Note: the PDK is modified. The flow below ran on ASAP7 with modified .lib files, in which the cells' delays, pin capacitances and power were randomly rescaled. The results are therefore not those of the original ASAP7. The other PDK files (.lef, .gds, wire RC) are unchanged.

==> config.mk <==
export PLATFORM = asap7
export DESIGN_NAME = toggle_cover_collector
export DESIGN_NICKNAME = d
export VERILOG_FILES = /design/src/rtl/cover_pkg.sv /design/src/rtl/cover_prio_enc.sv /design/src/rtl/toggle_cover_collector.sv
export SDC_FILE = /design/constraint.sdc
export NUM_CORES = 1
export LEC_CHECK = 0
export BUFFER_PORTS_ARGS = -buffer_cell BUFx2_ASAP7_75t_R
export CAP_MARGIN = 10
export CORE_MARGIN = 1
export CORE_UTILIZATION = 30
export CORNER = TC
export DETAILED_ROUTE_END_ITERATION = 8
export GPL_TIMING_DRIVEN = 0
export PLACE_DENSITY_LB_ADDON = 0.12
export SETUP_SLACK_MARGIN = 10.0
export SLEW_MARGIN = 25
export SYNTH_ARGS = -nofsm -noshare
export SYNTH_HDL_FRONTEND = slang
export SYNTH_SLANG_ARGS = --single-unit
export TC_NLDM_LIB_FILES = /design/modified/asap7sc7p5t_AO_RVT_TT_nldm_211120.lib /design/modified/asap7sc7p5t_INVBUF_RVT_TT_nldm_220122.lib /design/modified/asap7sc7p5t_OA_RVT_TT_nldm_211120.lib /design/modified/asap7sc7p5t_SIMPLE_RVT_TT_nldm_211120.lib /design/modified/asap7sc7p5t_SEQ_RVT_TT_nldm_220123.lib
export TNS_END_PERCENT = 20
==> constraint.sdc <==
# times in ps, capacitances in fF
create_clock -name clock -period 1795 [get_ports clock]
set_input_delay 0 -clock clock [delete_from_list [all_inputs] [get_ports clock]]
set_output_delay 0 -clock clock [all_outputs]
set_load 5 [all_outputs]
==> src/rtl/cover_pkg.sv <==
// Shared types for the toggle-coverage collector: global index type and
// output-slot state encoding.
package cover_pkg;

  localparam int COVER_IDX_W = 64;

  typedef logic [COVER_IDX_W-1:0] cover_idx_t;

  typedef enum logic {
    SLOT_EMPTY = 1'b0,
    SLOT_FULL  = 1'b1
  } slot_state_t;

endpackage

==> src/rtl/cover_prio_enc.sv <==
// Lowest-set-bit priority encoder used to pick the next pending cover point.
module cover_prio_enc #(
  parameter  int WIDTH = 8,
  localparam int IDX_W = (WIDTH > 1) ? $clog2(WIDTH) : 1
) (
  input  logic [WIDTH-1:0] vector,
  output logic             found,
  output logic [IDX_W-1:0] index
);

  always_comb begin
    found = |vector;
    index = '0;
    // Scan downward so the last match written is the lowest set bit.
    for (int i = WIDTH - 1; i >= 0; i--) begin
      if (vector[i]) index = IDX_W'(i);
    end
  end

endmodule

==> src/rtl/toggle_cover_collector.sv <==
// Sticky toggle-coverage collector: latches first hits per point and streams
// each newly covered point once, lowest index first, over a valid/ready port.
module toggle_cover_collector
  import cover_pkg::*;
#(
  parameter int         WIDTH       = 62,
  parameter cover_idx_t COVER_INDEX = '0,
  parameter int         CNT_W       = $clog2(WIDTH + 1)
) (
  input  logic             clock,
  input  logic             reset,
  input  logic [WIDTH-1:0] valid,
  input  logic             enable,
  input  logic             clear,
  output logic             out_valid,
  input  logic             out_ready,
  output cover_idx_t       out_index,
  output logic [WIDTH-1:0] covered,
  output logic [CNT_W-1:0] covered_count,
  output logic             all_covered
);

  localparam int IDX_W = (WIDTH > 1) ? $clog2(WIDTH) : 1;

  slot_state_t      r_state;
  slot_state_t      w_state_nxt;
  logic [WIDTH-1:0] r_covered;
  logic [WIDTH-1:0] r_pending;
  logic [CNT_W-1:0] r_count;
  cover_idx_t       r_out_index;

  logic             w_clr;
  logic [WIDTH-1:0] w_new;
  logic [WIDTH-1:0] w_take;
  logic [CNT_W-1:0] w_new_cnt;
  logic             w_load;
  logic             w_found;
  logic [IDX_W-1:0] w_idx;

  // Pairwise reduction gives a log-depth adder tree rather than a long chain.
  function automatic logic [CNT_W-1:0] popcount(input logic [WIDTH-1:0] v);
    logic [CNT_W-1:0] s [WIDTH];
    for (int i = 0; i < WIDTH; i++) s[i] = CNT_W'(v[i]);
    for (int step = 1; step < WIDTH; step = step * 2) begin
      for (int i = 0; i + step < WIDTH; i = i + 2 * step) begin
        s[i] = s[i] + s[i + step];
      end
    end
    return s[0];
  endfunction

  cover_prio_enc #(.WIDTH(WIDTH)) u_prio (
    .vector (r_pending),
    .found  (w_found),
    .index  (w_idx)
  );

  always_comb begin
    w_clr       = reset | clear;
    w_new       = (enable && !w_clr) ? (valid & ~r_covered) : '0;
    w_new_cnt   = popcount(w_new);
    w_load      = (r_state == SLOT_EMPTY) || out_ready;
    w_take      = '0;
    w_state_nxt = r_state;
    if (w_load) begin
      if (w_found) begin
        w_state_nxt = SLOT_FULL;
        w_take      = WIDTH'(1) << w_idx;
      end else begin
        w_state_nxt = SLOT_EMPTY;
      end
    end
    // An in-flight index is dropped on clear even if the handshake fires.
    if (w_clr) w_state_nxt = SLOT_EMPTY;
  end

  always_ff @(posedge clock) begin
    if (reset) r_state <= SLOT_EMPTY;
    else       r_state <= w_state_nxt;
  end

  always_ff @(posedge clock) begin
    if (w_clr) begin
      r_covered   <= '0;
      r_pending   <= '0;
      r_count     <= '0;
      r_out_index <= '0;
    end else begin
      r_covered <= r_covered | w_new;
      r_pending <= (r_pending & ~w_take) | w_new;
      r_count   <= r_count + w_new_cnt;
      if (w_load && w_found) r_out_index <= COVER_INDEX + cover_idx_t'(w_idx);
    end
  end

  assign out_valid     = (r_state == SLOT_FULL);
  assign out_index     = r_out_index;
  assign covered       = r_covered;
  assign covered_count = r_count;
  assign all_covered   = (r_count == CNT_W'(WIDTH));

endmodule

==> asap7_excerpts/config.mk <==
# Excerpt of asap7/config.mk
# The design's config.mk overrides what is set with ?=.
export DONT_USE_CELLS          = *x1p*_ASAP7* *xp*_ASAP7*
export DONT_USE_CELLS          += SDF* ICG*
export IO_PLACER_H             ?= M4
export IO_PLACER_V             ?= M5
export MIN_ROUTING_LAYER       ?= M2
export MIN_CLK_ROUTING_LAYER   ?= M4
export MAX_ROUTING_LAYER       ?= M7
==> asap7_excerpts/tech.lef <==
# Excerpt of asap7/lef/asap7_tech_1x_201209.lef
LAYER M1
  TYPE ROUTING ;
  DIRECTION VERTICAL ;
  PITCH 0.036 ;
  WIDTH 0.018 ;
END M1
LAYER M2
  TYPE ROUTING ;
  DIRECTION HORIZONTAL ;
  WIDTH 0.018 ;
  PITCH 0.045 0.036 ;
END M2
LAYER M3
  TYPE ROUTING ;
  DIRECTION VERTICAL ;
  PITCH 0.036 ;
  WIDTH 0.018 ;
END M3
LAYER M4
  TYPE ROUTING ;
  DIRECTION HORIZONTAL ;
  PITCH 0.048 ;
  WIDTH 0.024 ;
END M4
LAYER M5
  TYPE ROUTING ;
  DIRECTION VERTICAL ;
  PITCH 0.048 ;
  WIDTH 0.024 ;
END M5
LAYER M6
  TYPE ROUTING ;
  DIRECTION HORIZONTAL ;
  PITCH 0.064 ;
  WIDTH 0.032 ;
END M6
LAYER M7
  TYPE ROUTING ;
  DIRECTION VERTICAL ;
  PITCH 0.064 ;
  WIDTH 0.032 ;
  TYPE ROUTING ;
  DIRECTION VERTICAL ;
END M7
# Excerpt of asap7/lef/asap7sc7p5t_28_R_1x_220121a.lef
SITE asap7sc7p5t
  CLASS CORE ;
  SIZE 0.054 BY 0.270 ;
END asap7sc7p5t
==> asap7_excerpts/setRC.tcl <==
# Excerpt of asap7/setRC.tcl
# Resistance in kohm and capacitance in fF, per um of wire. Final timing uses extracted values instead.
set_layer_rc -layer M2 -resistance 4.62311E-02 -capacitance 1.84542E-01
set_layer_rc -layer M3 -resistance 3.63251E-02 -capacitance 1.53955E-01
set_layer_rc -layer M4 -resistance 2.03083E-02 -capacitance 1.89434E-01
set_layer_rc -layer M5 -resistance 1.93005E-02 -capacitance 1.71593E-01
set_layer_rc -layer M6 -resistance 1.18619E-02 -capacitance 1.76146E-01
set_layer_rc -layer M7 -resistance 1.25311E-02 -capacitance 1.47030E-01
set_wire_rc -signal -resistance 3.23151E-02 -capacitance 1.73323E-01
set_wire_rc -clock -resistance 5.13971E-02 -capacitance 1.44549E-01
==> asap7_excerpts/modified/cells.lib <==
/* modified .lib: these are not the original PDK's values */
/* An excerpt, not the whole library; the values are the modified ones that the flow read. It holds,
   for a selection of cell families, the type with the most instances after synthesis of the first
   run. Some cells of the worst setup path after synthesis of the first run are included. Some of
   that path's arcs have their delay table, with only the index points near the path's slews and
   loads. Where several tables fit an arc's edges, the slowest sets its delay; tables that set no
   delay on this path are left out. The other tables are samples, cut to their first index points.
   All files have the units and conditions of the first. Other cells, attributes and tables are
   omitted. */
/* /design/modified/asap7sc7p5t_AO_RVT_TT_nldm_211120.lib (modified) */
library (asap7sc7p5t_AO_RVT_TT_nldm_211120) {
  delay_model : table_lookup;
  capacitive_load_unit (1,ff);
  leakage_power_unit : "1pW";
  time_unit : "1ps";
  voltage_unit : "1V";
  input_threshold_pct_fall : 50;
  input_threshold_pct_rise : 50;
  nom_voltage : 0.7;
  output_threshold_pct_fall : 50;
  output_threshold_pct_rise : 50;
  slew_lower_threshold_pct_fall : 10;
  slew_lower_threshold_pct_rise : 10;
  slew_upper_threshold_pct_fall : 90;
  slew_upper_threshold_pct_rise : 90;
  lu_table_template (delay_template_7x7_x1) {
    variable_1 : input_net_transition;
    variable_2 : total_output_net_capacitance;
  }
  cell (AO21x1_ASAP7_75t_R) {
    area : 0.08748;
    leakage_power () {
      value : 117.693;
    }
    pin (Y) {
      direction : output;
      function : "(A1 * A2) + (B)";
      timing () {
        related_pin : "A1";
        timing_sense : positive_unate;
        timing_type : combinational;
        cell_rise (delay_template_7x7_x1) {
          index_1 ("5, 10, 20");
          index_2 ("0.72, 1.44, 2.88");
          values ( \
            "26.0842, 31.2038, 40.5068", \
            "27.8174, 32.9346, 42.229", \
            "31.0011, 36.1237, 45.437" \
          );
        }
      }
    }
    pin (A1) {
      direction : input;
      capacitance : 0.45038;
    }
    pin (A2) {
      direction : input;
      capacitance : 0.461716;
    }
    pin (B) {
      direction : input;
      capacitance : 0.462297;
    }
  }
}
/* /design/modified/asap7sc7p5t_INVBUF_RVT_TT_nldm_220122.lib (modified) */
library (asap7sc7p5t_INVBUF_RVT_TT_nldm_211120) {
  lu_table_template (delay_template_7x7_x1) {
    variable_1 : input_net_transition;
    variable_2 : total_output_net_capacitance;
  }
  power_lut_template (power_template_7x7_x1) {
    variable_1 : input_transition_time;
    variable_2 : total_output_net_capacitance;
  }
  cell (BUFx2_ASAP7_75t_R) {
    area : 0.0729;
    leakage_power () {
      value : 151.433;
    }
    pin (Y) {
      direction : output;
      function : "A";
      timing () {
        related_pin : "A";
        timing_sense : positive_unate;
        timing_type : combinational;
        cell_fall (delay_template_7x7_x1) {
          index_1 ("5, 10, 20, 40");
          index_2 ("2.88, 5.76, 11.52, 23.04");
          values ( \
            "24.0998, 29.9942, 40.8337, 61.9289", \
            "26.0117, 31.9067, 42.7468, 63.8807", \
            "30.0374, 35.8574, 46.8117, 67.9352", \
            "37.4322, 43.3504, 54.2342, 75.2637" \
          );
        }
      }
      internal_power () {
        related_pin : "A";
        rise_power (power_template_7x7_x1) {
          index_1 ("5, 10, 20");
          index_2 ("1.44, 2.88");
          values ( \
            "0.123393, 0.129294", \
            "0.120805, 0.126216", \
            "0.115418, 0.118872" \
          );
        }
      }
    }
    pin (A) {
      direction : input;
      capacitance : 0.438109;
    }
  }
  cell (INVx1_ASAP7_75t_R) {
    area : 0.04374;
    leakage_power () {
      value : 55.2515;
    }
    pin (Y) {
      direction : output;
      function : "!A";
      timing () {
        related_pin : "A";
        timing_sense : negative_unate;
        timing_type : combinational;
        cell_rise (delay_template_7x7_x1) {
          index_1 ("40, 80, 160");
          index_2 ("0.72, 1.44, 2.88, 5.76");
          values ( \
            "16.7882, 22.1475, 30.2126, 42.7592", \
            "22.5597, 30.0919, 41.4525, 58.122", \
            "30.5648, 40.986, 56.7753, 80.0048" \
          );
        }
      }
    }
    pin (A) {
      direction : input;
      capacitance : 0.539337;
    }
  }
}
/* /design/modified/asap7sc7p5t_OA_RVT_TT_nldm_211120.lib (modified) */
library (asap7sc7p5t_OA_RVT_TT_nldm_211120) {
  lu_table_template (delay_template_7x7_x1) {
    variable_1 : input_net_transition;
    variable_2 : total_output_net_capacitance;
  }
  cell (OA21x2_ASAP7_75t_R) {
    area : 0.10206;
    leakage_power () {
      value : 200.939;
    }
    pin (Y) {
      direction : output;
      function : "(A1 * B) + (A2 * B)";
      timing () {
        related_pin : "A1";
        timing_sense : positive_unate;
        timing_type : combinational;
        cell_rise (delay_template_7x7_x1) {
          index_1 ("5, 10, 20");
          index_2 ("1.44, 2.88");
          values ( \
            "26.9247, 31.6323", \
            "28.866, 33.5704", \
            "33.0916, 37.7245" \
          );
        }
      }
    }
    pin (A1) {
      direction : input;
      capacitance : 0.488122;
    }
    pin (A2) {
      direction : input;
      capacitance : 0.514704;
    }
    pin (B) {
      direction : input;
      capacitance : 0.503936;
    }
  }
}
/* /design/modified/asap7sc7p5t_SIMPLE_RVT_TT_nldm_211120.lib (modified) */
library (asap7sc7p5t_SIMPLE_RVT_TT_nldm_211120) {
  lu_table_template (delay_template_7x7_x1) {
    variable_1 : input_net_transition;
    variable_2 : total_output_net_capacitance;
  }
  power_lut_template (power_template_7x7_x1) {
    variable_1 : input_transition_time;
    variable_2 : total_output_net_capacitance;
  }
  cell (AND2x2_ASAP7_75t_R) {
    area : 0.08748;
    leakage_power () {
      value : 157.275;
    }
    pin (Y) {
      direction : output;
      function : "(A * B)";
      timing () {
        related_pin : "B";
        timing_sense : positive_unate;
        timing_type : combinational;
        cell_rise (delay_template_7x7_x1) {
          index_1 ("10, 20");
          index_2 ("1.44, 2.88");
          values ( \
            "22.7254, 26.6192", \
            "26.0173, 29.8824" \
          );
        }
      }
    }
    pin (A) {
      direction : input;
      capacitance : 0.405994;
    }
    pin (B) {
      direction : input;
      capacitance : 0.44211;
    }
  }
  cell (FAx1_ASAP7_75t_R) {
    area : 0.20412;
    leakage_power () {
      value : 207.945;
    }
    pin (CON) {
      direction : output;
      function : "(!A * !B) + (!A * !CI) + (!B * !CI)";
      timing () {
        related_pin : "A";
        timing_sense : negative_unate;
        timing_type : combinational;
        when : "(B * !CI)";
        cell_rise (delay_template_7x7_x1) {
          index_1 ("20, 40");
          index_2 ("0.72, 1.44, 2.88");
          values ( \
            "29.4506, 36.5191, 50.5016", \
            "35.8118, 43.1624, 57.2192" \
          );
        }
      }
      timing () {
        related_pin : "CI";
        timing_sense : negative_unate;
        timing_type : combinational;
        when : "(!A * B)";
        cell_rise (delay_template_7x7_x1) {
          index_1 ("20, 40");
          index_2 ("1.44, 2.88");
          values ( \
            "35.6488, 49.6892", \
            "43.7682, 57.8152" \
          );
        }
      }
      internal_power () {
        related_pin : "CI";
        when : "(!A * B)";
        rise_power (power_template_7x7_x1) {
          index_1 ("5, 10, 20");
          index_2 ("0.72, 1.44");
          values ( \
            "0.162207, 0.162837", \
            "0.16106, 0.161615", \
            "0.157559, 0.159241" \
          );
        }
      }
    }
    pin (SN) {
      direction : output;
      function : "(A * B * !CI) + (A * !B * CI) + (!A * B * CI) + (!A * !B * !CI)";
    }
    pin (A) {
      direction : input;
      capacitance : 1.8635;
    }
    pin (B) {
      direction : input;
      capacitance : 2.03664;
    }
    pin (CI) {
      direction : input;
      capacitance : 1.52435;
    }
  }
  cell (NAND2x1_ASAP7_75t_R) {
    area : 0.08748;
    leakage_power () {
      value : 65.6896;
    }
    pin (Y) {
      direction : output;
      function : "(!A) + (!B)";
    }
    pin (A) {
      direction : input;
      capacitance : 1.14861;
    }
    pin (B) {
      direction : input;
      capacitance : 1.14878;
    }
  }
  cell (NAND3x1_ASAP7_75t_R) {
    area : 0.16038;
    pin (Y) {
      direction : output;
      function : "(!A) + (!B) + (!C)";
      timing () {
        related_pin : "C";
        timing_sense : negative_unate;
        timing_type : combinational;
        cell_rise (delay_template_7x7_x1) {
          index_1 ("20, 40, 80, 160");
          index_2 ("2.88, 5.76, 11.52");
          values ( \
            "38.9365, 54.7967, 85.9143", \
            "49.1684, 65.1018, 96.169", \
            "67.4208, 85.7472, 117.278", \
            "93.8672, 118.235, 157.556" \
          );
        }
      }
    }
    pin (A) {
      direction : input;
      capacitance : 1.50055;
    }
    pin (B) {
      direction : input;
      capacitance : 1.46198;
    }
    pin (C) {
      direction : input;
      capacitance : 1.40128;
    }
  }
  cell (NOR2x1_ASAP7_75t_R) {
    area : 0.08748;
    leakage_power () {
      value : 68.1121;
    }
    pin (Y) {
      direction : output;
      function : "(!A * !B)";
      timing () {
        related_pin : "A";
        timing_sense : negative_unate;
        timing_type : combinational;
        cell_rise (delay_template_7x7_x1) {
          index_1 ("5, 10");
          index_2 ("0.72, 1.44");
          values ( \
            "11.3003, 14.7164", \
            "13.1311, 16.5741" \
          );
        }
      }
    }
    pin (A) {
      direction : input;
      capacitance : 1.1015;
    }
    pin (B) {
      direction : input;
      capacitance : 1.1189;
    }
  }
  cell (OR3x1_ASAP7_75t_R) {
    area : 0.08748;
    leakage_power () {
      value : 112.617;
    }
    pin (Y) {
      direction : output;
      function : "(A) + (B) + (C)";
      timing () {
        related_pin : "A";
        timing_sense : positive_unate;
        timing_type : combinational;
        cell_rise (delay_template_7x7_x1) {
          index_1 ("5, 10");
          index_2 ("0.72, 1.44, 2.88");
          values ( \
            "14.3691, 17.6742, 23.9552", \
            "16.1788, 19.4777, 25.7686" \
          );
        }
      }
    }
    pin (A) {
      direction : input;
      capacitance : 0.65066;
    }
    pin (B) {
      direction : input;
      capacitance : 0.608368;
    }
    pin (C) {
      direction : input;
      capacitance : 0.608683;
    }
  }
  cell (TIELOx1_ASAP7_75t_R) {
    area : 0.04374;
    leakage_power () {
      value : 1.24169;
    }
    pin (L) {
      direction : output;
      function : "0";
    }
  }
  cell (XNOR2x2_ASAP7_75t_R) {
    area : 0.16038;
    leakage_power () {
      value : 141.922;
    }
    pin (Y) {
      direction : output;
      function : "(A * B) + (!A * !B)";
      timing () {
        related_pin : "B";
        timing_sense : negative_unate;
        timing_type : combinational;
        when : "!A";
        cell_fall (delay_template_7x7_x1) {
          index_1 ("10, 20");
          index_2 ("1.44, 2.88");
          values ( \
            "54.8442, 60.4197", \
            "58.8868, 64.4998" \
          );
        }
      }
    }
    pin (A) {
      direction : input;
      capacitance : 1.05047;
    }
    pin (B) {
      direction : input;
      capacitance : 1.01558;
    }
  }
}
/* /design/modified/asap7sc7p5t_SEQ_RVT_TT_nldm_220123.lib (modified) */
library (asap7sc7p5t_SEQ_RVT_TT_nldm_220123) {
  lu_table_template (delay_template_7x7) {
    variable_1 : input_net_transition;
    variable_2 : total_output_net_capacitance;
  }
  power_lut_template (passive_power_template_7x1) {
    variable_1 : input_transition_time;
  }
  cell (DFFHQNx1_ASAP7_75t_R) {
    area : 0.2916;
    leakage_power () {
      value : 144.734;
    }
    pin (QN) {
      direction : output;
      function : "IQN";
      timing () {
        related_pin : "CLK";
        timing_sense : non_unate;
        timing_type : rising_edge;
        cell_rise (delay_template_7x7) {
          index_1 ("5, 10, 20");
          index_2 ("0.72, 1.44");
          values ( \
            "70.7973, 78.1553", \
            "73.4031, 80.7694", \
            "78.3231, 85.6916" \
          );
        }
      }
    }
    pin (CLK) {
      direction : input;
      capacitance : 0.493725;
      internal_power () {
        when : "(!D * !QN)";
        fall_power (passive_power_template_7x1) {
          index_1 ("5, 10");
          values ( \
            "0.510715, 0.50766" \
          );
        }
      }
    }
    pin (D) {
      direction : input;
      capacitance : 0.581175;
    }
    ff (IQN,IQNN) {
      clocked_on : "CLK";
      next_state : "!D";
    }
  }
}
The following results are with the modified .lib, not the original.
Use of the excerpt's cells after synthesis of the first run
{"cell_type": "INVx1", "n": 214, "total_area_um2": 9.360}
{"cell_type": "BUFx2", "n": 145, "total_area_um2": 10.570}
{"cell_type": "DFFHQNx1", "n": 137, "total_area_um2": 39.949}
{"cell_type": "AO21x1", "n": 95, "total_area_um2": 8.311}
{"cell_type": "AND2x2", "n": 90, "total_area_um2": 7.873}
{"cell_type": "FAx1", "n": 58, "total_area_um2": 11.839}
{"cell_type": "OA21x2", "n": 46, "total_area_um2": 4.695}
{"cell_type": "NAND2x1", "n": 43, "total_area_um2": 3.762}
{"cell_type": "NOR2x1", "n": 21, "total_area_um2": 1.837}
{"cell_type": "OR3x1", "n": 21, "total_area_um2": 1.837}
{"cell_type": "NAND3x1", "n": 20, "total_area_um2": 3.208}
{"cell_type": "XNOR2x2", "n": 8, "total_area_um2": 1.283}
{"cell_type": "TIELOx1", "n": 1, "total_area_um2": 0.044}
{"cell_type": "other types (23)", "n": 216, "total_area_um2": 23.678}
{"cell_type": "total", "n": 1115, "total_area_um2": 128.246}

Cell delays on the worst setup path before layout of the first run
OpenSTA, ideal clock, no wires.
{"block": "synth_path_start", "path_type": "in2reg", "input_arrival_ps": 0.0}
{"cell_type": "BUFx2", "pins": "A to Y", "edges": "fall to fall", "in_slew_ps": 0.0, "fanout": 9, "load_fF": 3.95, "cell_delay_ps": 24.4, "t_out_ps": 24.4}
{"cell_type": "AND2x2", "pins": "A to Y", "edges": "fall to fall", "in_slew_ps": 19.9, "fanout": 8, "load_fF": 3.59, "cell_delay_ps": 32.2, "t_out_ps": 56.6}
{"cell_type": "BUFx2", "pins": "A to Y", "edges": "fall to fall", "in_slew_ps": 18.3, "fanout": 10, "load_fF": 4.52, "cell_delay_ps": 32.7, "t_out_ps": 89.2}
{"cell_type": "BUFx2", "pins": "A to Y", "edges": "fall to fall", "in_slew_ps": 22.1, "fanout": 10, "load_fF": 4.49, "cell_delay_ps": 34.1, "t_out_ps": 123.3}
{"cell_type": "BUFx2", "pins": "A to Y", "edges": "fall to fall", "in_slew_ps": 22.1, "fanout": 10, "load_fF": 13.34, "cell_delay_ps": 50.9, "t_out_ps": 174.2}
{"cell_type": "NAND3x1", "pins": "C to Y", "edges": "fall to rise", "in_slew_ps": 54.4, "fanout": 2, "load_fF": 2.93, "cell_delay_ps": 56.0, "t_out_ps": 230.2}
{"cell_type": "FAx1", "pins": "B to CON", "edges": "rise to fall", "in_slew_ps": 63.0, "fanout": 2, "load_fF": 1.45, "cell_delay_ps": 45.0, "t_out_ps": 275.2}
{"cell_type": "FAx1", "pins": "CON to SN", "edges": "fall to rise", "in_slew_ps": 50.9, "fanout": 1, "load_fF": 0.54, "cell_delay_ps": 27.1, "t_out_ps": 302.3}
{"cell_type": "INVx1", "pins": "A to Y", "edges": "rise to fall", "in_slew_ps": 46.4, "fanout": 1, "load_fF": 1.52, "cell_delay_ps": 20.5, "t_out_ps": 322.9}
{"cell_type": "FAx1", "pins": "CI to CON", "edges": "fall to rise", "in_slew_ps": 22.6, "fanout": 1, "load_fF": 1.52, "cell_delay_ps": 37.5, "t_out_ps": 360.4}
{"cell_type": "FAx1", "pins": "CON to SN", "edges": "rise to fall", "in_slew_ps": 64.6, "fanout": 1, "load_fF": 0.54, "cell_delay_ps": 24.8, "t_out_ps": 385.2}
{"cell_type": "INVx1", "pins": "A to Y", "edges": "fall to rise", "in_slew_ps": 40.8, "fanout": 1, "load_fF": 1.86, "cell_delay_ps": 24.7, "t_out_ps": 409.9}
{"cell_type": "(+17 left out)"}
{"cell_type": "FAx1", "pins": "B to CON", "edges": "fall to rise", "in_slew_ps": 24.3, "fanout": 1, "load_fF": 0.54, "cell_delay_ps": 30.8, "t_out_ps": 942.4}
{"cell_type": "INVx1", "pins": "A to Y", "edges": "rise to fall", "in_slew_ps": 40.5, "fanout": 1, "load_fF": 1.86, "cell_delay_ps": 21.3, "t_out_ps": 963.7}
{"cell_type": "FAx1", "pins": "A to CON", "edges": "fall to rise", "in_slew_ps": 23.5, "fanout": 1, "load_fF": 0.54, "cell_delay_ps": 28.8, "t_out_ps": 992.5}
{"cell_type": "INVx1", "pins": "A to Y", "edges": "rise to fall", "in_slew_ps": 41.2, "fanout": 1, "load_fF": 1.86, "cell_delay_ps": 21.4, "t_out_ps": 1013.9}
{"cell_type": "FAx1", "pins": "A to CON", "edges": "fall to rise", "in_slew_ps": 23.7, "fanout": 1, "load_fF": 0.54, "cell_delay_ps": 28.8, "t_out_ps": 1042.7}
{"cell_type": "INVx1", "pins": "A to Y", "edges": "rise to fall", "in_slew_ps": 41.7, "fanout": 1, "load_fF": 1.52, "cell_delay_ps": 19.8, "t_out_ps": 1062.5}
{"cell_type": "FAx1", "pins": "CI to CON", "edges": "fall to rise", "in_slew_ps": 21.7, "fanout": 1, "load_fF": 2.04, "cell_delay_ps": 42.1, "t_out_ps": 1104.6}
{"cell_type": "FAx1", "pins": "B to CON", "edges": "rise to fall", "in_slew_ps": 68.7, "fanout": 1, "load_fF": 0.90, "cell_delay_ps": 41.0, "t_out_ps": 1145.7}
{"cell_type": "XNOR2x2", "pins": "B to Y", "edges": "fall to rise", "in_slew_ps": 45.3, "fanout": 1, "load_fF": 1.02, "cell_delay_ps": 57.9, "t_out_ps": 1203.5}
{"cell_type": "XNOR2x2", "pins": "B to Y", "edges": "rise to fall", "in_slew_ps": 18.3, "fanout": 1, "load_fF": 0.90, "cell_delay_ps": 56.1, "t_out_ps": 1259.7}
{"cell_type": "XNOR2x2", "pins": "B to Y", "edges": "fall to rise", "in_slew_ps": 15.7, "fanout": 1, "load_fF": 0.44, "cell_delay_ps": 44.9, "t_out_ps": 1304.6}
{"cell_type": "AND2x2", "pins": "B to Y", "edges": "rise to rise", "in_slew_ps": 12.9, "fanout": 1, "load_fF": 0.58, "cell_delay_ps": 21.4, "t_out_ps": 1325.9}
{"block": "synth_capture", "arrival_time_ps": 1325.9, "t_required_ps": 1767.1, "path_slack_ps": 441.2}

The following results are with the modified .lib, not the original.
==> results of run 1 <==
-- synth_stat cells (12+ instances only) --
cell / number / area share
AND2x2: 90 / 0.061
AND3x1: 68 / 0.046
AND4x1: 17 / 0.014
AO21x1: 95 / 0.065
AOI21x1: 31 / 0.028
BUFx2: 145 / 0.082
DFFHQNx1: 137 / 0.31
FAx1: 58 / 0.092
INVx1: 214 / 0.073
NAND2x1: 43 / 0.029
NAND3x1: 20 / 0.025
NOR2x1: 21 / 0.014
OA211x2: 33 / 0.030
OA21x2: 46 / 0.037
OR2x2: 12 / 0.0082
OR3x1: 21 / 0.014
-- critical path: cells and delay by family --
| family | cells | cell delay [ps] |
|---|---|---|
| xor gates and xnor gates | 3 | 161 |
| buffers and inverters | 15 | 418 |
| adders and majority gates | 13 | 802 |
| and+or+nand+nor | 4 | 118 |
-- cell type report --
type	instances	area, sq um	area share
Buffer	154	11.94	0.07219
Timing Repair Buffer	340	24.79	0.1498
Clock buffer	23	4.884	0.02953
Sequential cell	137	39.95	0.2415
Tie cell	58	2.537	0.01534
Multi-Input combinational cell	609	66.95	0.4048
Tap cell	152	4.432	0.02680
Clock inverter	7	0.5686	0.003438
Inverter	214	9.360	0.05659
-- metrics by stage --
stage	cells	power [uW]	worst slack, ps	hold slack, ps
3_3_place_gp	1465	200.9	248.7	52.87
2_1_floorplan	1172	183.6	441.2	31.05
6_report	1694	283.2	354.7	4.957
4_1_cts	1694	285.2	345.4	0.09049
5_1_grt	1694	294.3	288.3	0.8470
3_5_place_dp	1465	201.0	258.9	53.50
-- power by group --
group | internal [uW] | switching (uW) | total, uW
logic | 40.3 | 75.0 | 115
registers | 85.4 | 2.73 | 88.1
clock network | 41.7 | 38.1 | 79.7
total | 167 | 116 | 283
-- state kept, by name (all words and copies together), names as in the netlist --
register / count
covered_count: 6
out_index: 6
r_pending: 62
covered: 62
out_valid: 1
-- worst max-delay path by stage --
stage                     startpoint          endpoint  slack (ps)  depth (start not counted)
after floorplan               enable  covered_count[5]         441                         33
after global placement        enable  covered_count[5]         249                         33
after detailed placement      enable  covered_count[5]         259                         33
after CTS                      reset  covered_count[5]         345                         35
after global routing           reset  covered_count[5]         288                         35
final                          reset  covered_count[5]         355                         35
-- metal layers --
metal / vias up / share of wire / GRT usage
M5: 2 / 0.031 / 0.02285
M6: 0 / 0.00026 / 0
M4: 132 / 0.073 / 0.03008
M2: 5823 / 0.43 / 0.2120
M3: 536 / 0.47 / 0.1776
M1: 4107 / - / -
M7: - / 0 / 0
-- logic make-up (layout without fill, tap and decap cells) --
family,Yosys count,count (layout),share of synthesized area
buffers and inverters,368,738,0.1661
and+or+nand+nor,312,312,0.2315
AOI/OAI and AO/OA,224,224,0.1795
DFF,137,137,0.3115
adders and majority gates,58,58,0.09231
xor gates and xnor gates,15,15,0.01876
other,1,58,0.0003411
==> flow_summary.json, run 1 <==
{
  "status": "complete, no violations",
  "cts_buffer_depth": 2,
  "drtPass1Iterations": 3,
  "worst_r2r_startpoint": "covered[12]",
  "ios": 201,
  "synthFlopType": "DFFHQNx1",
  "reg2reg_slack_ps": 437,
  "die_h_microns": 22.68,
  "gr-usage-all-layers": 0.09074,
  "tightest_slew_ps": 118.2,
  "grt_max_degree": 17,
  "ys_seq_elements": 137,
  "clock-sinks": 137,
  "dp_hpwl_microns": 3002,
  "finalCritPeriodShare": 0.8024,
  "path_max_fanout": 10,
  "root_buffer": "BUFx4",
  "maxSlewViolCount": 0,
  "worstSetupPathType": "input pin to flop",
  "cts_buffers": 17,
  "wirelength_m2_microns": 1616,
  "cpPeakStageDelay_ps": 106,
  "drt-initial-drc-count": 192,
  "htreeDepth": 4,
  "mostFrequentLayoutCells": "BUFx2, INVx1, DFFHQNx1",
  "initial_core_util": 0.3030,
  "hp-start": "valid[35]",
  "timing.max_cap.violations": 0,
  "seq_area_frac_synth": 0.3115,
  "path_clk_slew_ps": 17,
  "hold_class": "input pin to flop",
  "rows": 76,
  "skew_ps": 9.045,
  "via_per_inst": 6.257,
  "netlist_area_sq_um": 128.2,
  "final_common_cell": "BUFx2",
  "ant_nets": 0,
  "post-route-min-period_ps": 1440,
  "worstReg2RegEnd": "covered_count[5]",
  "ys.warnings.count": 1,
  "holdPathEnd": "r_pending[35]",
  "drc": 0,
  "wl_per_cell_microns": 2.232,
  "setup_viol": 0,
  "arrival_ps": 1511,
  "fmax_mhz": 694.3,
  "final_net_count": 1656,
  "reg2reg_depth": 28,
  "p_per_area_nw_per_um2": 1712,
  "final_util": 0.3908,
  "ctsResizeCount": 0,
  "synthArstFlopShare": 0,
  "hold_viol": 0,
  "fin_setup_tns_ps": 0,
  "drt_wl_total_microns": 3781,
  "grt_pass1_vias": 10230,
  "ir_drop_v": 0.0006177,
  "crit_required_ps": 1865,
  "p_leak_uw": 0.1600,
  "relSlewSlack": 0.6307,
  "start_kind": "input pin",
  "worstSkewPairLatency_ps": 96,
  "postLayoutCellArea_sq_um": 165.4,
  "holdPathStages": 5,
  "rsz0062_at_grt": "false",
  "cts_tree": "built",
  "postCtsSetupBuffers": 0,
  "placed_area_sq_um": 145.5,
  "portBuffers": 141,
  "ctsHoldBuffers": 199,
  "gp_congestion": 0.5974,
  "syn2layout_area_growth_pct": 28.98,
  "syn_inst": 1115,
  "overflow": 0,
  "diodes": 0,
  "n_fill_cell": 2257,
  "synth.distinct_cells": 36,
  "avgSynthCellArea_sq_um": 0.1150,
  "crit_top_cell": "FAx1",
  "core_area_sq_um": 423.3,
  "grt_pass1_wl_microns": 5636,
  "crit_path_end_kind": "flop",
  "wl_m4_microns": 276,
  "layout-drive-gt1-share": 0.4792,
  "floorplan.die_area_sq_um": 514.2,
  "dieWidth_microns": 22.68,
  "m3_length_microns": 1769,
  "vias": 10600,
  "crit_slowest_cell": "FAx1"
}
No activity file was read; power rests on OpenSTA's default activity.
==> inputs of run 2 (changes only) <==
- clock period: 1795 -> 1342 ps (I/O delays scaled with it)
The following results are with the modified .lib, not the original.
==> flow_summary.json, run 2 (synthesis gave the netlist of run 1 again) <==
{
  "cts_buffers": 17,
  "post-route-min-period_ps": 1313,
  "drc": 0,
  "skew_ps": 5.588,
  "die_h_microns": 22.68,
  "n_fill_cell": 2302,
  "critPathBufInv": 10,
  "portBuffers": 141,
  "hold_class": "input pin to flop",
  "p_leak_uw": 0.1619,
  "finalWorstSetupSlack_ps": 29.30,
  "dp_slack_ps": -197.2,
  "maxSlewViolCount": 0,
  "path_clk_slew_ps": 17,
  "gr-usage-all-layers": 0.09077,
  "clock-sinks": 137,
  "rows": 76,
  "grt_pass1_wl_microns": 5612,
  "p_per_area_nw_per_um2": 2281,
  "relSlewSlack": 0.6352,
  "crit_slowest_cell": "DFFHQNx1",
  "cts_tree": "built",
  "drt_wl_total_microns": 3820,
  "status": "complete, no violations",
  "worstSkewPairLatency_ps": 92,
  "worstSetupPathType": "flop to flop",
  "dp_hpwl_microns": 3021,
  "drt-initial-drc-count": 170,
  "crit_top_cell": "FAx1",
  "final_net_count": 1661,
  "arrival_ps": 1385,
  "hold_viol": 0,
  "worst_hold_slack_ps": 5.985,
  "overflow": 0,
  "root_buffer": "BUFx4",
  "htreeDepth": 4,
  "cts_buffer_depth": 2,
  "tightest_slew_ps": 116.7,
  "ant_nets": 0,
  "mostFrequentLayoutCells": "BUFx2, INVx1, DFFHQNx1",
  "final_common_cell": "BUFx2",
  "final_util": 0.3927,
  "hp-start": "valid[42]",
  "final_cells": 1700,
  "initial_core_util": 0.3030,
  "timing.max_cap.violations": 0,
  "layout-drive-gt1-share": 0.4819,
  "start_kind": "flop",
  "floorplan.die_area_sq_um": 514.2,
  "drtPass1Iterations": 4,
  "rsz0062_at_grt": "true",
  "place_inst": 1465,
  "cpPeakStageDelay_ps": 90,
  "cp_top_family": "adder cells",
  "grt_pass1_vias": 10190,
  "dieWidth_microns": 22.68,
  "vias": 10590,
  "crit_required_ps": 1415,
  "ir_drop_v": 0.0008053,
  "fmax_mhz": 761.8,
  "path_max_fanout": 3,
  "worst_r2r_startpoint": "covered[4]",
  "gp_congestion": 0.6088,
  "finalCritPeriodShare": 0.9782,
  "diodes": 0,
  "syn2layout_area_growth_pct": 29.63,
  "setup.worst_path.start": "covered[4]",
  "core_area_sq_um": 423.3,
  "ios": 201,
  "fin_setup_tns_ps": 0,
  "crit_path_end_kind": "flop",
  "wl_per_cell_microns": 2.247,
  "grt_max_degree": 20,
  "via_per_inst": 6.232,
  "setup_viol": 0
}
[run 2: power breakdown]
part / internal, uW / switching (uW)
combinational: 53.9 / 100
clock: 56.3 / 51.0
sequential: 114 / 3.62
[run 2: worst paths after layout]
kind                 endpoint  cells after the start  slack, ps
min reg2reg      out_index[0]                      2        103
min             r_pending[42]                      5          6
max          covered_count[5]                     28         29
max reg2reg  covered_count[5]                     28         29
[run 2: metrics by stage]
step / total power (uW) / instance area (sq um)
2_1_floorplan: 245.4 / 130.9
3_3_place_gp: 269.8 / 145.6
3_5_place_dp: 269.2 / 145.6
4_1_cts: 381.7 / 166.1
5_1_grt: 394.6 / 166.2
6_report: 379.2 / 166.2
[run 2: what timing repair did]
action                     CTS  global route
hold endpoints to repair   114             0
pin swaps                   18             5
setup buffers                4             2
resized for setup            6             1
setup endpoints to repair    1             1
hold buffers               199             0
[run 2: final cells by class]
| class | count | area (sq um) | area share |
|---|---|---|---|
| Multi-Input combinational cell | 609 | 67.14 | 0.4039 |
| Sequential cell | 137 | 39.95 | 0.2403 |
| Timing Repair Buffer | 346 | 25.31 | 0.1523 |
| Buffer | 153 | 11.98 | 0.07209 |
| Inverter | 214 | 9.360 | 0.05631 |
| Clock buffer | 25 | 5.001 | 0.03008 |
| Tap cell | 152 | 4.432 | 0.02666 |
| Tie cell | 58 | 2.537 | 0.01526 |
| Clock inverter | 6 | 0.5249 | 0.003157 |
[run 2: worst reg2reg max path, delay by kind of cell, from the launching register on]
kind / cells / stage delay [ps]
xor gates and xnor gates: 3 / 159
adders and majority gates: 13 / 735
DFF: 1 / 90
buffers and inverters: 10 / 229
and+or+nand+nor: 2 / 81
[run 2: layer usage]
layer | up-vias | wire (microns) | global-route usage
M1 | 4118 | - | -
M2 | 5839 | 1624 | 0.2128
M3 | 515 | 1820 | 0.1801
M4 | 122 | 271 | 0.02688
M5 | 0 | 103 | 0.02214
M6 | 0 | 0 | 0
M7 | - | 0 | 0
==> inputs of run 3 (changes only) <==
- REMOVE_ABC_BUFFERS: unset -> 1
The following results are with the modified .lib, not the original.
==> flow_summary.json, run 3 (synthesis gave the netlist of run 1 again) <==
{
  "status": "complete, no violations",
  "path_max_fanout": 19,
  "finalPower_uw": 370.4,
  "setup_viol": 0,
  "worstSkewPairLatency_ps": 93,
  "clock-sinks": 137,
  "gr-usage-all-layers": 0.08392,
  "worstSetupPathType": "input pin to flop",
  "cts_buffer_depth": 2,
  "diodes": 0,
  "p_per_area_nw_per_um2": 2293,
  "final_common_cell": "BUFx2",
  "tightest_slew_ps": 201.6,
  "start_kind": "input pin",
  "overflow": 0,
  "mostFrequentLayoutCells": "BUFx2, INVx1, DFFHQNx1",
  "cts_tree": "built",
  "arrival_ps": 1400,
  "dieWidth_microns": 22.68,
  "rows": 76,
  "crit_top_cell": "FAx1",
  "cpPeakStageDelay_ps": 99,
  "fmax_mhz": 752.2,
  "drtPass1Iterations": 4,
  "postLayoutCellArea_sq_um": 161.5,
  "floorplan.die_area_sq_um": 514.2,
  "ant_nets": 0,
  "portBuffers": 142,
  "maxSlewViolCount": 0,
  "core_area_sq_um": 423.3,
  "vias": 10160,
  "dp_hpwl_microns": 2633,
  "post-route-min-period_ps": 1330,
  "crit_required_ps": 1412,
  "grt_pass1_wl_microns": 5286,
  "p_leak_uw": 0.1521,
  "grt_max_degree": 27,
  "final_net_count": 1587,
  "rsz0062_at_grt": "true",
  "gp_congestion": 0.5517,
  "die_h_microns": 22.68,
  "crit_slowest_cell": "FAx1",
  "root_buffer": "BUFx4",
  "htreeDepth": 4,
  "drt-initial-drc-count": 167,
  "ir_drop_v": 0.0008103,
  "hold_class": "input pin to flop",
  "crit_path_end_kind": "flop",
  "syn2layout_area_growth_pct": 25.93,
  "placed_area_sq_um": 136.4,
  "ios": 201,
  "initial_core_util": 0.3030,
  "fin_setup_tns_ps": 0,
  "hold_viol": 0,
  "skew_ps": 6.484,
  "via_per_inst": 6.244,
  "worst_hold_slack_ps": 2.757,
  "final_util": 0.3815,
  "grt_pass1_vias": 9790,
  "drt_wl_total_microns": 3531,
  "cts_buffers": 17,
  "timing.max_cap.violations": 0,
  "finalCritPeriodShare": 0.9907,
  "drc": 0,
  "layout-drive-gt1-share": 0.4597,
  "relSlewSlack": 0.3700,
  "path_clk_slew_ps": 18,
  "wl_per_cell_microns": 2.170
}
[run 3: routing by layer]
layer / GRT usage / wire length, microns / up-vias
M7: 0 / 0 / -
M6: 0 / 0 / 0
M5: 0.02325 / 114 / 0
M4: 0.02505 / 235 / 118
M3: 0.1635 / 1646 / 451
M2: 0.1977 / 1534 / 5619
M1: - / - / 3971
[run 3: layout make-up]
class | instances | area [sq um]
multi-input combinational | 609 | 67.24
sequential | 137 | 39.95
tap | 152 | 4.432
tie | 58 | 2.537
clock buffer | 24 | 4.476
clock inverter | 8 | 0.6415
inverter | 214 | 9.360
timing repair buffer | 425 | 32.86
fill | 2239 | 261.8
[run 3: worst paths after layout]
check / from / to / slack (ps) / depth (start not counted)
worst max-delay path: clear / covered_count[5] / 12 / 34
worst min-delay path: valid[41] / r_pending[41] / 3 / 4
worst min register to register: covered[50] / r_pending[50] / 108 / 2
worst max register to register: covered[14] / covered_count[5] / 19 / 27
[run 3: power breakdown]
part           leakage [uW]  internal, uW  total, uW  switching (uW)
combinational         0.125          51.2        152             100
clock               0.00812          50.3        101            50.7
sequential           0.0191           114        118            3.66
[run 3: stage by stage]
| stage | setup WS [ps] | std cells |
|---|---|---|
| 3_3_place_gp | -675.9 | 1312 |
| 6_report | 12.49 | 1627 |
| 2_1_floorplan | -278.0 | 1018 |
| 4_1_cts | -4.810 | 1626 |
| 5_1_grt | -53.10 | 1627 |
| 3_5_place_dp | -228.7 | 1326 |
[run 3: critical path: cells and delay by family]
kind | cells | cell delay [ps]
XOR/XNOR | 3 | 159
buffers and inverters | 14 | 328
adder cells (fa/ha/maj) | 13 | 773
AND/OR/NAND/NOR | 4 | 111
[run 3: timing repair]
item	in CTS	in global routing
hold buffers	265	1
cloned	0	0
setup endpoints to repair	2	1
endpoints found under the hold margin	132	1
pin swaps	21	0
setup buffers	3	0
resized for setup	8	0
